`src/rtl/fifo_pkg.sv`:
```
// ==== fifo_pkg : pointer width helpers and gray/binary conversion shared by both FIFO sides ====
// ==== Rev 1.0 ====
`default_nettype none

package fifo_pkg;

  localparam int PTR_MAX_W = 32;

  typedef logic [PTR_MAX_W-1:0] ptr_t;

  function automatic int addr_width(input int depth);
    return (depth <= 1) ? 1 : $clog2(depth);
  endfunction

  function automatic ptr_t bin2gray(input ptr_t b);
    return b ^ (b >> 1);
  endfunction

  // Each binary bit is the XOR of all gray bits at or above it.
  function automatic ptr_t gray2bin(input ptr_t g);
    ptr_t b;
    b = '0;
    for (int i = 0; i < PTR_MAX_W; i++) begin
      b[i] = ^(g >> i);
    end
    return b;
  endfunction

endpackage

`default_nettype wire

```
`src/rtl/ptr_sync.sv`:
```
// ==== ptr_sync : two-flop synchroniser for a gray pointer crossing clock domains ====
// ==== Rev 1.0 ====
`default_nettype none

module ptr_sync #(
  parameter int W = 4
) (
  input  logic         clk,
  input  logic         rst_n,
  input  logic [W-1:0] d,
  output logic [W-1:0] q
);

  logic [W-1:0] meta;

  always_ff @(posedge clk or negedge rst_n) begin
    if (!rst_n) begin
      meta <= '0;
      q    <= '0;
    end else begin
      meta <= d;
      q    <= meta;
    end
  end

endmodule

`default_nettype wire

```
`src/rtl/rd_empty_ctrl.sv`:
```
// ==== rd_empty_ctrl : dual-clock FIFO read side; RD_FWFT_EN selects first-word-fall-through ====
// ==== Rev 1.0 ====
`default_nettype none

module rd_empty_ctrl
  import fifo_pkg::*;
#(
  parameter  int WIDTH     = 4,
  parameter  int DEPTH     = 8,
  parameter  int AE_THRESH = 1,
  localparam int AW        = addr_width(DEPTH),
  localparam int PW        = AW + 1
) (
  input  logic             r_clk,
  input  logic             rst_n,
  input  logic             rd_rq,
  input  logic [PW-1:0]    wptr,
  input  logic [WIDTH-1:0] mem_rdata,
  output logic [AW-1:0]    raddr,
  output logic [PW-1:0]    rptr,
  output logic [WIDTH-1:0] rdata,
  output logic             rvalid,
  output logic             empty,
  output logic             almost_empty
);

  localparam logic [PW-1:0] AE_LIMIT = PW'(AE_THRESH);

  logic [PW-1:0] rsync_ptr2;
  logic [PW-1:0] rbin;
  logic [PW-1:0] rbinnext;
  logic [PW-1:0] rgraynext;
  logic [PW-1:0] wbin_s;
  logic [PW-1:0] cnt;
  logic          empty_int;
  logic          pop;
  logic          rvalid_next;

  ptr_sync #(.W(PW)) u_wptr_sync (
    .clk   (r_clk),
    .rst_n (rst_n),
    .d     (wptr),
    .q     (rsync_ptr2)
  );

  assign wbin_s    = PW'(gray2bin(ptr_t'(rsync_ptr2)));
  assign rbinnext  = rbin + PW'(pop);
  assign rgraynext = PW'(bin2gray(ptr_t'(rbinnext)));
  assign raddr     = rbin[AW-1:0];

`ifdef RD_FWFT_EN
  // The output register holds the head word; refill it whenever it is free or being consumed.
  assign pop = ~empty_int & (~rvalid | rd_rq);

  always_comb begin
    rvalid_next = rvalid;
    if (pop) begin
      rvalid_next = 1'b1;
    end else if (rvalid & rd_rq) begin
      rvalid_next = 1'b0;
    end
  end

  assign cnt   = wbin_s - rbinnext + PW'(rvalid_next);
  assign empty = ~rvalid;
`else
  assign pop         = rd_rq & ~empty_int;
  assign rvalid_next = pop;
  assign cnt         = wbin_s - rbinnext;
  assign empty       = empty_int;
`endif

  // Flags compare against the synchronised write pointer, so they can only lag toward empty.
  always_ff @(posedge r_clk or negedge rst_n) begin
    if (!rst_n) begin
      rbin      <= '0;
      rptr      <= '0;
      empty_int <= 1'b1;
    end else begin
      rbin      <= rbinnext;
      rptr      <= rgraynext;
      empty_int <= (rgraynext == rsync_ptr2);
    end
  end

  always_ff @(posedge r_clk or negedge rst_n) begin
    if (!rst_n) begin
      rdata        <= '0;
      rvalid       <= 1'b0;
      almost_empty <= 1'b1;
    end else begin
      rvalid       <= rvalid_next;
      almost_empty <= (cnt <= AE_LIMIT);
      if (pop) begin
        rdata <= mem_rdata;
      end
    end
  end

endmodule

`default_nettype wire

```
`config.mk`:
```
export PLATFORM = ihp-sg13g2
export DESIGN_NAME = rd_empty_ctrl
export DESIGN_NICKNAME = d
export VERILOG_FILES = /design/src/rtl/fifo_pkg.sv /design/src/rtl/ptr_sync.sv /design/src/rtl/rd_empty_ctrl.sv
export SDC_FILE = /design/constraint.sdc
export NUM_CORES = 1
export LEC_CHECK = 0
export BUFFER_PORTS_ARGS = -buffer_cell sg13g2_buf_4
export CAP_MARGIN = 25
export CORE_UTILIZATION = 30
export CTS_BUF_LIST = sg13g2_buf_2
export DETAILED_ROUTE_END_ITERATION = 8
export GPL_TIMING_DRIVEN = 0
export REMOVE_ABC_BUFFERS = 1
export SYNTH_ARGS = -nofsm -noshare
export SYNTH_HDL_FRONTEND = slang
export SYNTH_HIERARCHICAL = 1
export SYNTH_SLANG_ARGS = --single-unit
```
`constraint.sdc`:
```
create_clock -name r_clk -period 1.4 [get_ports r_clk]
set_input_delay 0.14 -clock r_clk [delete_from_list [all_inputs] [get_ports r_clk]]
set_output_delay 0.14 -clock r_clk [all_outputs]
set_load 0.03 [all_outputs]
```
After elaboration in Yosys (flattened, before gate mapping)

Cells that the tools add are included.

Flip-flop bits (word level): 23
Input port bits: 11
Output and inout port bits: 14
Word-level logic and storage cells: 19

Add/subtract/negate cells: 2
Order comparisons: 1
Eq/ne operators: 1
Bitwise gates (word level): 3
Reductions and logical operators: 4

Operator list:

| cell                                                                              | number |
|---|---|
| 32-bit XOR reduction                                                              | 4 |
| 4-bit by 1-bit adder with 4-bit output                                            | 1 |
| 4-bit == test                                                                     | 1 |
| 4-bit by 1-bit less-or-equal comparator with 1-bit output (second input constant) | 1 |
| 4-bit subtractor                                                                  | 1 |
| 4-bit by 3-bit bitwise XOR with 4-bit output                                      | 1 |
| 1-bit AND                                                                         | 1 |
| 1-bit NOT                                                                         | 1 |

Depth between registers and ports, before layout

Gate-level depths: netlist of the first run.

Depth after elaboration: 5
Gate-level depth with buffers: 8
Mapped depth without buffers: 7

Hierarchy

Netlist of the first run, hierarchy kept.

By module, submodules not included:

| module        | instances | cells an instance | area each (sq um) |
|---|---|---|---|
| rd_empty_ctrl | 1         | 76                | 1,516.8 |
| ptr_sync      | 1         | 8                 | 391.9 |

Worst setup path before layout of the first run

Ideal clock, no wire load.

Path kind: flip-flop to flip-flop
Start: register rbin[1]
End: register almost_empty
Library setup time: 127 ps
Data arrival time: 1,204 ps
Data required time: 1,273 ps
Slack: 70 ps
Cell stages (with the launch flop): 8
Path through: dfrbpq_1 > buf_16 > nand4_1 > xor2_1 > and2_1 > mux4_1 > mux2_1 > o21ai_1

Longest elaborated chain between the ends: 3

Ends and longest elaborated chain:

| what                                                      | RTL line            | source |
|---|---|---|
| start: declaration                                        | rd_empty_ctrl.sv:30 | `logic [PW-1:0] rbin;` |
| start signal: assignment                                  | rd_empty_ctrl.sv:80 | `rbin <= rbinnext;` |
| 4-bit by 1-bit adder with 4-bit output                    | rd_empty_ctrl.sv:47 | `assign rbinnext = rbin + PW'(pop);` |
| 4-bit subtractor                                          | rd_empty_ctrl.sv:69 | `assign cnt = wbin_s - rbinnext;` |
| 4-bit by 1-bit less-or-equal comparator with 1-bit output | rd_empty_ctrl.sv:93 | `almost_empty <= (cnt <= AE_LIMIT);` |
| end signal: assignment                                    | rd_empty_ctrl.sv:93 |  |
| end: declaration                                          | rd_empty_ctrl.sv:24 | `output logic almost_empty` |

No other way between the ends.
A chain may end at the register's enable or synchronous reset.

Worst setup path after layout of the first run

Start: register rbin[0]
End: register almost_empty

Same word-level chain as after synthesis.

==> results of run 1 <==
[worst min path at each step]
stage / endpoint / depth (start not counted)
after floorplan: u_wptr_sync/meta[0] / 0
after global placement: u_wptr_sync/q[0] / 0
after detailed placement: u_wptr_sync/q[2] / 0
after CTS: u_wptr_sync/meta[3] / 1
after global routing: rdata[0] / 2
final: rptr[2] / 1
[kinds of logic after synthesis]
group           Yosys count  synth area share
compound gates            3            0.0143
xor+xnor                 18             0.137
buf+inv                  10            0.0665
flops                    22             0.565
mux                       8             0.107
simple gates             23             0.110
[stage by stage]
stage,cells,hold WS (ns),util,power (mW)
after floorplan,79,0.172,-,1.81
after global placement,103,0.184,0.360,2.11
after detailed placement,110,0.184,0.369,2.15
after CTS,118,0.0210,0.383,2.37
after global routing,122,0.0949,0.396,2.51
final,122,0.133,0.396,2.37
[Yosys cell counts, types with 2 or more instances]
| cell | number | area (µm²) |
|---|---|---|
| nor2b_1 | 3 | 27.2 |
| and2_1 | 4 | 36.3 |
| xor2_1 | 2 | 29.0 |
| xnor2_1 | 16 | 232 |
| nor3_1 | 2 | 18.1 |
| nor2_1 | 6 | 43.5 |
| o21ai_1 | 3 | 27.2 |
| dfrbpq_1 | 22 | 1080 |
| nand4_1 | 5 | 54.4 |
| mux2_1 | 5 | 90.7 |
| inv_1 | 5 | 27.2 |
| mux4_1 | 3 | 114 |
[routing by layer]
metal	share of wire	routed length (µm)	vias up	GRT usage
Metal1	-	-	376	-
Metal2	0.49	1390	265	0.0773
Metal3	0.50	1410	6	0.0613
Metal4	0.0078	22	0	0
Metal5	0	0	-	0
[power breakdown]
group	internal [mW]	switching, mW	total [mW]
logic	0.524	0.446	0.970
clock network	0.0756	0.125	0.200
registers	1.10	0.105	1.20
total	1.70	0.676	2.37
[sequential cells by signal, summed over array words and instances, names as in the netlist]
| register | flops |
|---|---|
| almost_empty | 1 |
| empty | 1 |
| rbin | 4 |
| rdata | 4 |
| rptr | 3 |
| rvalid | 1 |
| u_wptr_sync/meta | 4 |
| u_wptr_sync/q | 4 |
[area by class of cell]
type / instances / area (µm²) / area share
Multi-Input combinational cell: 52 / 708 / 0.299
Inverter: 5 / 29.0 / 0.0123
Clock buffer: 5 / 45.4 / 0.0191
Sequential cell: 22 / 1080 / 0.456
Clock inverter: 2 / 10.9 / 0.00459
Timing Repair Buffer: 36 / 495 / 0.209
[timing repair]
action	4_1_cts	5_1_grt
hold buffers	0	4
setup buffers	1	1
gates cloned	0	0
pin swaps	1	2
endpoints found under the hold margin	0	4
setup endpoints to repair	2	2
resized for setup	4	5
[worst max-delay path, cell delays in order, from the launching register on]
cell and delay, ns:
dfrbpq_1 0.22, buf_2 0.14, nand4_1 0.12, buf_4 0.12
xor2_1 0.10, and2_1 0.10, mux4_1 0.19, mux2_1 0.12
o21ai_1 0.04
==> results.md, run 1 <==
* Status: complete, no violations
* Arrival time at the worst endpoint at 1.36 ns
* Share of cells above drive strength 1 at 0.303
* Die H at 115 µm
* CP Capture Point: almost_empty
* Max-fanout violation count at 0
* Mean area per synthesized cell at 22.7 µm²
* Final Instance Area at 2370 µm²
* Most common cell after layout, fill and taps aside: buf_4
* Tapcells at 0
* Dominant synthesized flop cell: dfrbpq_1
* Yosys Warn Count at 4
* Rows at 20
* Clock latency on the worst-skew pair at 0.20 ns
* Crit Path Class: reg2reg
* # H-tree levels at 2
* Critical Path Sink Type: flop
* FF-to-FF End: almost_empty
* Final GP Congestion at 0.531
* Largest net degree at the start of global routing at 9
* Final Slew Violations at 0
* Iter 0 DRT Violations at 33
* Initial Utilization at 0.319
* Cell Area, Synth at 1910 µm²
* Via count of the first global-routing pass at 710
* Worst Tran Pin Value at 0.222 ns
* Layout area overhead at 24.1%
* CP Max Fanout at 8
* Synthesized instance count at 84
* Hold Crit Class: in2async
* Static Leakage at 241 nW
* Reg2reg path depth at 8
* Ports at 25
* Origin of the worst setup path: rbin[0]
* Period utilization at 0.927
* PortBufs at 24
* RSZ-0062 raised after global routing: false
* Core Footprint at 5990 µm²
* Post-DP Area at 2210 µm²
* Worst setup SP type: flop
* Final setup margin at 0.102 ns
* Final net count at 133
* Num CTS Buffers at 5
* Sequential cell area fraction in the yosys report at 0.565
* Via density at 5.30
* Clock Skew at 0.0108 ns
* Vias at 647
* Overflow after GRT at 0
* Setup tns final at 0 ns
* Critical R2R Launch: rbin[0]
* Place WS at -0.161 ns
* Max Freq at 770 MHz
* WL final at 2830 µm
* DRT antenna net count at 0
* Most frequent cells in the layout: 27 x buf_4, 20 x dfrbpq_1, 16 x xnor2_1
* Cell Pwr Density at 1000 nW/µm²
* Clock-pin slew on the worst setup and hold paths at 0.07 ns
* Synthesis-stage register bit count at 22
* CTS max path bufs at 2
* Wire length per cell at 23.2 µm
* TritonCTS clock tree: built
* Final Hold Viols at 0
* Maxcap violations at 0
* Clock tree sinks at 22
* Dpl hpwl at 2240 µm
* Flop2flop setup slack at 0.10 ns
* First drt pass iteration count at 4
* Required time worst endpoint at 1.46 ns
* Relative slew slack at 0.912
* Root Buffer: buf_2
* VDD IR max at 3200 µV
* Setup violators final at 0
* First-pass GRT wire length at 4640 µm
* Ant diodes at 0
* Die width at 115 µm
* Initial antenna violation count at 0
* Post-layout min period at 1.30 ns
* Total GRT Usage at 0.0342
* Synth cell types at 20
* Die ar. at 13200 µm²
* Drt drc at 0
* Fillers at 377
(Power assumes the default switching activity.)
==> inputs of run 2 (changes only) <==
--- a/config.mk
+++ b/config.mk
@@ -7,6 +7,7 @@
 export LEC_CHECK = 0
 export BUFFER_PORTS_ARGS = -buffer_cell sg13g2_buf_4
 export CAP_MARGIN = 25
+export CORE_ASPECT_RATIO = 1.4
 export CORE_UTILIZATION = 30
 export CTS_BUF_LIST = sg13g2_buf_2
 export DETAILED_ROUTE_END_ITERATION = 8
==> results.md, run 2 (same netlist as run 1, synthesis figures left out) <==
* Status: complete, no violations (unchanged)
* Ant diodes at 0 (unchanged)
* Flop2flop setup slack at 0.09 ns (was 0.10 ns)
* Overflow after GRT at 0 (unchanged)
* Clock tree sinks at 22 (unchanged)
* Critical Path Sink Type: flop (unchanged)
* Most common cell after layout, fill and taps aside: buf_4 (unchanged)
* Cell Pwr Density at 1030 nW/µm² (was 1000 nW/µm²)
* Rows at 24 (was 20)
* Total GRT Usage at 0.0337 (was 0.0342)
* WL Metal2 at 1540 µm (was 1390 µm)
* Period utilization at 0.939 (was 0.927)
* Max-fanout violation count at 0 (unchanged)
* Maxcap violations at 0 (unchanged)
* Reg2reg path depth at 8 (unchanged)
* Drt drc at 0 (unchanged)
* Relative slew slack at 0.905 (was 0.912)
* Core Footprint at 6050 µm² (was 5990 µm²)
* Hold path endpoint: u_wptr_sync/meta[1]
* Via count of the first global-routing pass at 732 (was 710)
* Finished Layout Cells at 118 (was 122)
* Critical R2R Launch: empty (was rbin[0])
* Clock Skew at 0.00908 ns (was 0.0108 ns)
* Die H at 129 µm (was 115 µm)
* Setup tns final at 0 ns (unchanged)
* Final net count at 129 (was 133)
* Dpl hpwl at 2260 µm (was 2240 µm)
* Tot Pwr at 2.37 mW (about the same)
* TritonCTS clock tree: built (unchanged)
* Worst Tran Pin Value at 0.238 ns (was 0.222 ns)
* Num CTS Buffers at 5 (unchanged)
* Tapcells at 0 (unchanged)
* PortBufs at 24 (unchanged)
* First-pass GRT wire length at 4650 µm (was 4640 µm)
* Setup violators final at 0 (unchanged)
* CP Max Fanout at 8 (unchanged)
* Post-layout min period at 1.31 ns (was 1.30 ns)
* Layout area overhead at 20.6% (was 24.1%)
* Clock-pin slew on the worst setup and hold paths at 0.07 ns (about the same)
* Metal4 routed WL at 17 µm (was 22 µm)
* Fillers at 373 (was 377)
* Die ar. at 13300 µm² (was 13200 µm²)
* Die width at 102 µm (was 115 µm)
* Initial antenna violation count at 0 (unchanged)
* Hold Crit Class: in2reg (was in2async)
* Arrival time at the worst endpoint at 1.39 ns (was 1.36 ns)
* VDD IR max at 12800 µV (was 3200 µV)
* Required time worst endpoint at 1.48 ns (was 1.46 ns)
* FF-to-FF End: almost_empty (unchanged)
* Placed cells at 110 (unchanged)
* Vias at 653 (was 647)
* Worst setup SP type: flop (unchanged)
* Root Buffer: buf_2 (unchanged)
* CTS max path bufs at 2 (unchanged)
* # H-tree levels at 2 (unchanged)
* Via density at 5.53 (was 5.30)
* Clock latency on the worst-skew pair at 0.20 ns (about the same)
* Final Hold Viols at 0 (unchanged)
* Wire length per cell at 24.7 µm (was 23.2 µm)
* Largest net degree at the start of global routing at 9 (unchanged)
* Most frequent cells in the layout: 27 x buf_4, 20 x dfrbpq_1, 16 x xnor2_1, 7 x inv_1 (was 27 x buf_4, 20 x dfrbpq_1, 16 x xnor2_1)
* Worst Hold Depth at 1
* Routed Metal3 length at 1360 µm (was 1410 µm)
* DRT antenna net count at 0 (unchanged)
* Static Leakage at 250 nW (was 241 nW)
* Initial Utilization at 0.315 (was 0.319)
* Final Slew Violations at 0 (unchanged)
* Top Metal Used: Metal4 (unchanged)
* Iter 0 DRT Violations at 35 (was 33)
* RSZ-0062 raised after global routing: false (unchanged)
* Final GP Congestion at 0.534 (was 0.531)
* Crit Path Class: reg2reg (unchanged)
* Max Freq at 761 MHz (was 770 MHz)
* First drt pass iteration count at 4 (unchanged)
* WL final at 2910 µm (was 2830 µm)
* Ports at 25 (unchanged)
* Share of cells above drive strength 1 at 0.305 (was 0.303)
* Hold_sp: wptr[1]
-- run 2: cell types whose count changed in the layout (fill, tap and decap cells not counted) --
cell / delta
dlygate4sd3_1: -4
inv_2: -1
inv_1: +1
-- run 2: worst max-delay path, cell delays in order, from the launching register on --
cell and delay (ns):
dfrbpq_2 0.23, nand2_2 0.09, inv_1 0.10, buf_4 0.15, nand4_1 0.15, xnor2_1 0.13
xnor2_1 0.11, and4_1 0.18, o21ai_1 0.06
-- run 2: layer usage --
| layer | global-route usage | vias up |
|---|---|---|
| Metal1 | - | 368 |
| Metal3 | 0.0555 | 2 |
| Metal2 | 0.0836 | 283 |
| Metal4 | 0 | 0 |
| Metal5 | 0 | - |
-- run 2: area by class of cell --
class,count,area [µm²],area share
Multi-Input combinational cell,52,708,0.307
Clock inverter,2,10.9,0.00473
Inverter,5,27.2,0.0118
Timing Repair Buffer,32,430,0.187
Sequential cell,22,1080,0.470
Clock buffer,5,45.4,0.0197
-- run 2: power by group --
group	internal (mW)	switching [mW]
combinational	0.515	0.447
sequential	1.10	0.113
clock	0.0756	0.126
-- run 2: repair_timing --
item | CTS | global route
endpoints found under the setup margin | 2 | 2
resized for setup | 3 | 5
setup buffers | 2 | 0
hold buffers | 0 | 0
pin swaps | 1 | 0
-- run 2: stage by stage --
stage	setup WS, ns	hold WS (ns)	util	instance area (µm²)
after floorplan	0.0532	0.172	-	1810
after global placement	0.00377	0.184	0.356	2160
after detailed placement	-0.140	0.184	0.365	2210
after CTS	0.00420	0.0239	0.379	2300
after global routing	0.0123	0.00271	0.380	2300
final	0.0857	0.0310	0.380	2300
-- run 2: worst max path at each step --
stage,startpoint,to,cells past startpoint
6_report,empty,almost_empty,8
5_1_grt,empty,almost_empty,8
4_1_cts,rbin[1],almost_empty,9
3_5_place_dp,rbin[1],almost_empty,8
3_3_place_gp,rbin[1],almost_empty,6
2_1_floorplan,rbin[1],almost_empty,6
==> inputs of run 3 (changes only) <==
--- a/config.mk
+++ b/config.mk
@@ -8,10 +8,12 @@
 export BUFFER_PORTS_ARGS = -buffer_cell sg13g2_buf_4
 export CAP_MARGIN = 25
 export CORE_ASPECT_RATIO = 1.4
+export CORE_MARGIN = 17
 export CORE_UTILIZATION = 30
 export CTS_BUF_LIST = sg13g2_buf_2
 export DETAILED_ROUTE_END_ITERATION = 8
 export GPL_TIMING_DRIVEN = 0
+export RECOVER_POWER = 25
 export REMOVE_ABC_BUFFERS = 1
 export SYNTH_ARGS = -nofsm -noshare
 export SYNTH_HDL_FRONTEND = slang
==> results.md, run 3 (same netlist as run 1, synthesis figures left out) <==
* Status: complete, no violations (unchanged)
* DRT antenna net count at 0 (unchanged)
* Drt drc at 0 (unchanged)
* Post-DP Area at 2220 µm² (was 2210 µm²)
* Core Footprint at 6050 µm² (unchanged)
* Most used cell, CP: xnor2_1 (unchanged)
* Post-layout min period at 1.29 ns (was 1.31 ns)
* CTS max path bufs at 2 (unchanged)
* Num CTS Buffers at 5 (unchanged)
* Worst Tran Pin Value at 0.228 ns (was 0.238 ns)
* Die H at 128 µm (was 129 µm)
* Clock-pin slew on the worst setup and hold paths at 0.06 ns (was 0.07 ns)
* Total GRT Usage at 0.0348 (was 0.0337)
* FF-to-FF End: almost_empty (unchanged)
* VDD IR max at 7230 µV (was 12800 µV)
* Critical-path cell list: nand2_2, inv_1, buf_4, nand4_1, xnor2_1, xnor2_1, and4_1, o21ai_1 (unchanged)
* TritonCTS clock tree: built (unchanged)
* Layout area overhead at 24.9% (was 20.6%)
* Hold path endpoint: rdata[3] (was u_wptr_sync/meta[1])
* Overflow after GRT at 0 (unchanged)
* Rows at 24 (unchanged)
* Iter 0 DRT Violations at 29 (was 35)
* Initial Utilization at 0.315 (unchanged)
* Place WS at -0.159 ns (was -0.140 ns)
* Clock latency on the worst-skew pair at 0.19 ns (was 0.20 ns)
* Final GP Congestion at 0.550 (was 0.534)
* Relative slew slack at 0.909 (was 0.905)
* Max-fanout violation count at 0 (unchanged)
* RSZ-0062 raised after global routing: false (unchanged)
* Ports at 25 (unchanged)
* Share of cells above drive strength 1 at 0.252 (was 0.305)
* Most frequent cells in the layout: 21 x buf_4, 20 x dfrbpq_1, 16 x xnor2_1, 7 x inv_1 (was 27 x buf_4, 20 x dfrbpq_1, 16 x xnor2_1, 7 x inv_1)
* Final net count at 134 (was 129)
* Max Freq at 776 MHz (was 761 MHz)
* Worst setup SP type: flop (unchanged)
* CP Max Fanout at 8 (unchanged)
* Maxcap violations at 0 (unchanged)
* Max incr delay on CP at 0.22 ns (was 0.23 ns)
* Largest net degree at the start of global routing at 9 (unchanged)
* Critical R2R Launch: empty (unchanged)
* Crit Path Class: reg2reg (unchanged)
* Die ar. at 13000 µm² (was 13300 µm²)
* Critical Path Sink Type: flop (unchanged)
* Setup violators final at 0 (unchanged)
* Cell Pwr Density at 1000 nW/µm² (was 1030 nW/µm²)
* Clock tree sinks at 22 (unchanged)
* Final Hold Viols at 0 (unchanged)
* PortBufs at 24 (unchanged)
* Final setup margin at 0.112 ns (was 0.0857 ns)
* Final Slew Violations at 0 (unchanged)
* Most common cell after layout, fill and taps aside: buf_4 (unchanged)
* Hold_sp: mem_rdata[3] (was wptr[1])
* Flop2flop setup slack at 0.11 ns (was 0.09 ns)
* Die width at 101 µm (was 102 µm)
* Root Buffer: buf_2 (unchanged)
* Ant diodes at 0 (unchanged)
* Clock Skew at 0.00289 ns (was 0.00908 ns)
* First-pass GRT wire length at 4740 µm (was 4650 µm)
* Required time worst endpoint at 1.48 ns (about the same)
* Dpl hpwl at 2220 µm (was 2260 µm)
* Via density at 5.37 (was 5.53)
* Wire length per cell at 22.6 µm (was 24.7 µm)
* Hold Crit Class: in2reg (unchanged)
* Period utilization at 0.920 (was 0.939)
* Reg2reg path depth at 8 (unchanged)
* Via count of the first global-routing pass at 721 (was 732)
* Worst Hold Depth at 2 (was 1)
* First drt pass iteration count at 4 (unchanged)
* Tapcells at 0 (unchanged)
* # H-tree levels at 2 (unchanged)
* CP max stage cell: dfrbpq_2 (unchanged)
* Final Instance Area at 2380 µm² (was 2300 µm²)
* Static Leakage at 245 nW (was 250 nW)
* Initial antenna violation count at 0 (unchanged)
* Arrival time at the worst endpoint at 1.37 ns (was 1.39 ns)
* WL final at 2780 µm (was 2910 µm)
* Vias at 660 (was 653)
run 3: cell types whose count changed in the layout (fill, tap and decap cells not counted):
cell,previous run,this run
buf_4,27,21
buf_8,0,1
buf_1,4,5
dlygate4sd2_1,0,5
dlygate4sd3_1,0,4
run 3: worst max-delay path by stage:
stage,from,end,slack [ns],depth (start not counted)
floorplan,rbin[1],almost_empty,0.05,6
finish,empty,almost_empty,0.11,8
global placement,rbin[1],almost_empty,-0.02,6
CTS,rbin[1],almost_empty,0.005,9
detailed placement,rbin[1],almost_empty,-0.16,8
global route,rbin[0],almost_empty,0.007,8
run 3: critical path, delay by kind of cell, from the launching register on:
kind | cells | cell delay (ns)
flops | 1 | 0.22
compound gates | 1 | 0.06
simple gates | 3 | 0.40
buf+inv | 2 | 0.25
xor+xnor | 2 | 0.25
run 3: report_power, final:
group	total (mW)	internal [mW]	switching (mW)
clock network	0.201	0.0756	0.126
logic	0.983	0.536	0.446
registers	1.21	1.10	0.109
run 3: layer usage:
| metal | routed length [µm] | GRT usage | up-vias |
|---|---|---|---|
| Metal1 | - | - | 379 |
| Metal2 | 1490 | 0.0913 | 277 |
| Metal3 | 1290 | 0.0540 | 4 |
| Metal4 | 7 | 0 | 0 |
| Metal5 | 0 | 0 | - |
run 3: timing repair:
item / 4_1_cts / 5_1_grt
setup buffers: 1 / 1
resized for setup: 3 / 6
hold endpoints to repair: 0 / 4
hold buffers: 0 / 4
pin swaps: 1 / 0
setup endpoints to repair: 2 / 2
run 3: per-stage QoR:
stage               power (mW)  hold slack, ns  std cells  utilization  setup TNS, ns
detailed placement        2.16           0.184        111        0.366         -0.236
global placement          2.11           0.184        103        0.356        -0.0162
CTS                       2.38          0.0204        119        0.379              0
finish                    2.39           0.131        123        0.394              0
global route              2.53           0.103        123        0.394              0
floorplan                 1.81           0.172         79            -              0
run 3: cell type report:
cell class	count	area [µm²]
Fill cell	371	3670
Sequential cell	22	1080
Multi-Input combinational cell	52	708
Timing Repair Buffer	37	512
Clock buffer	5	45.4
Inverter	5	27.2
Clock inverter	2	10.9
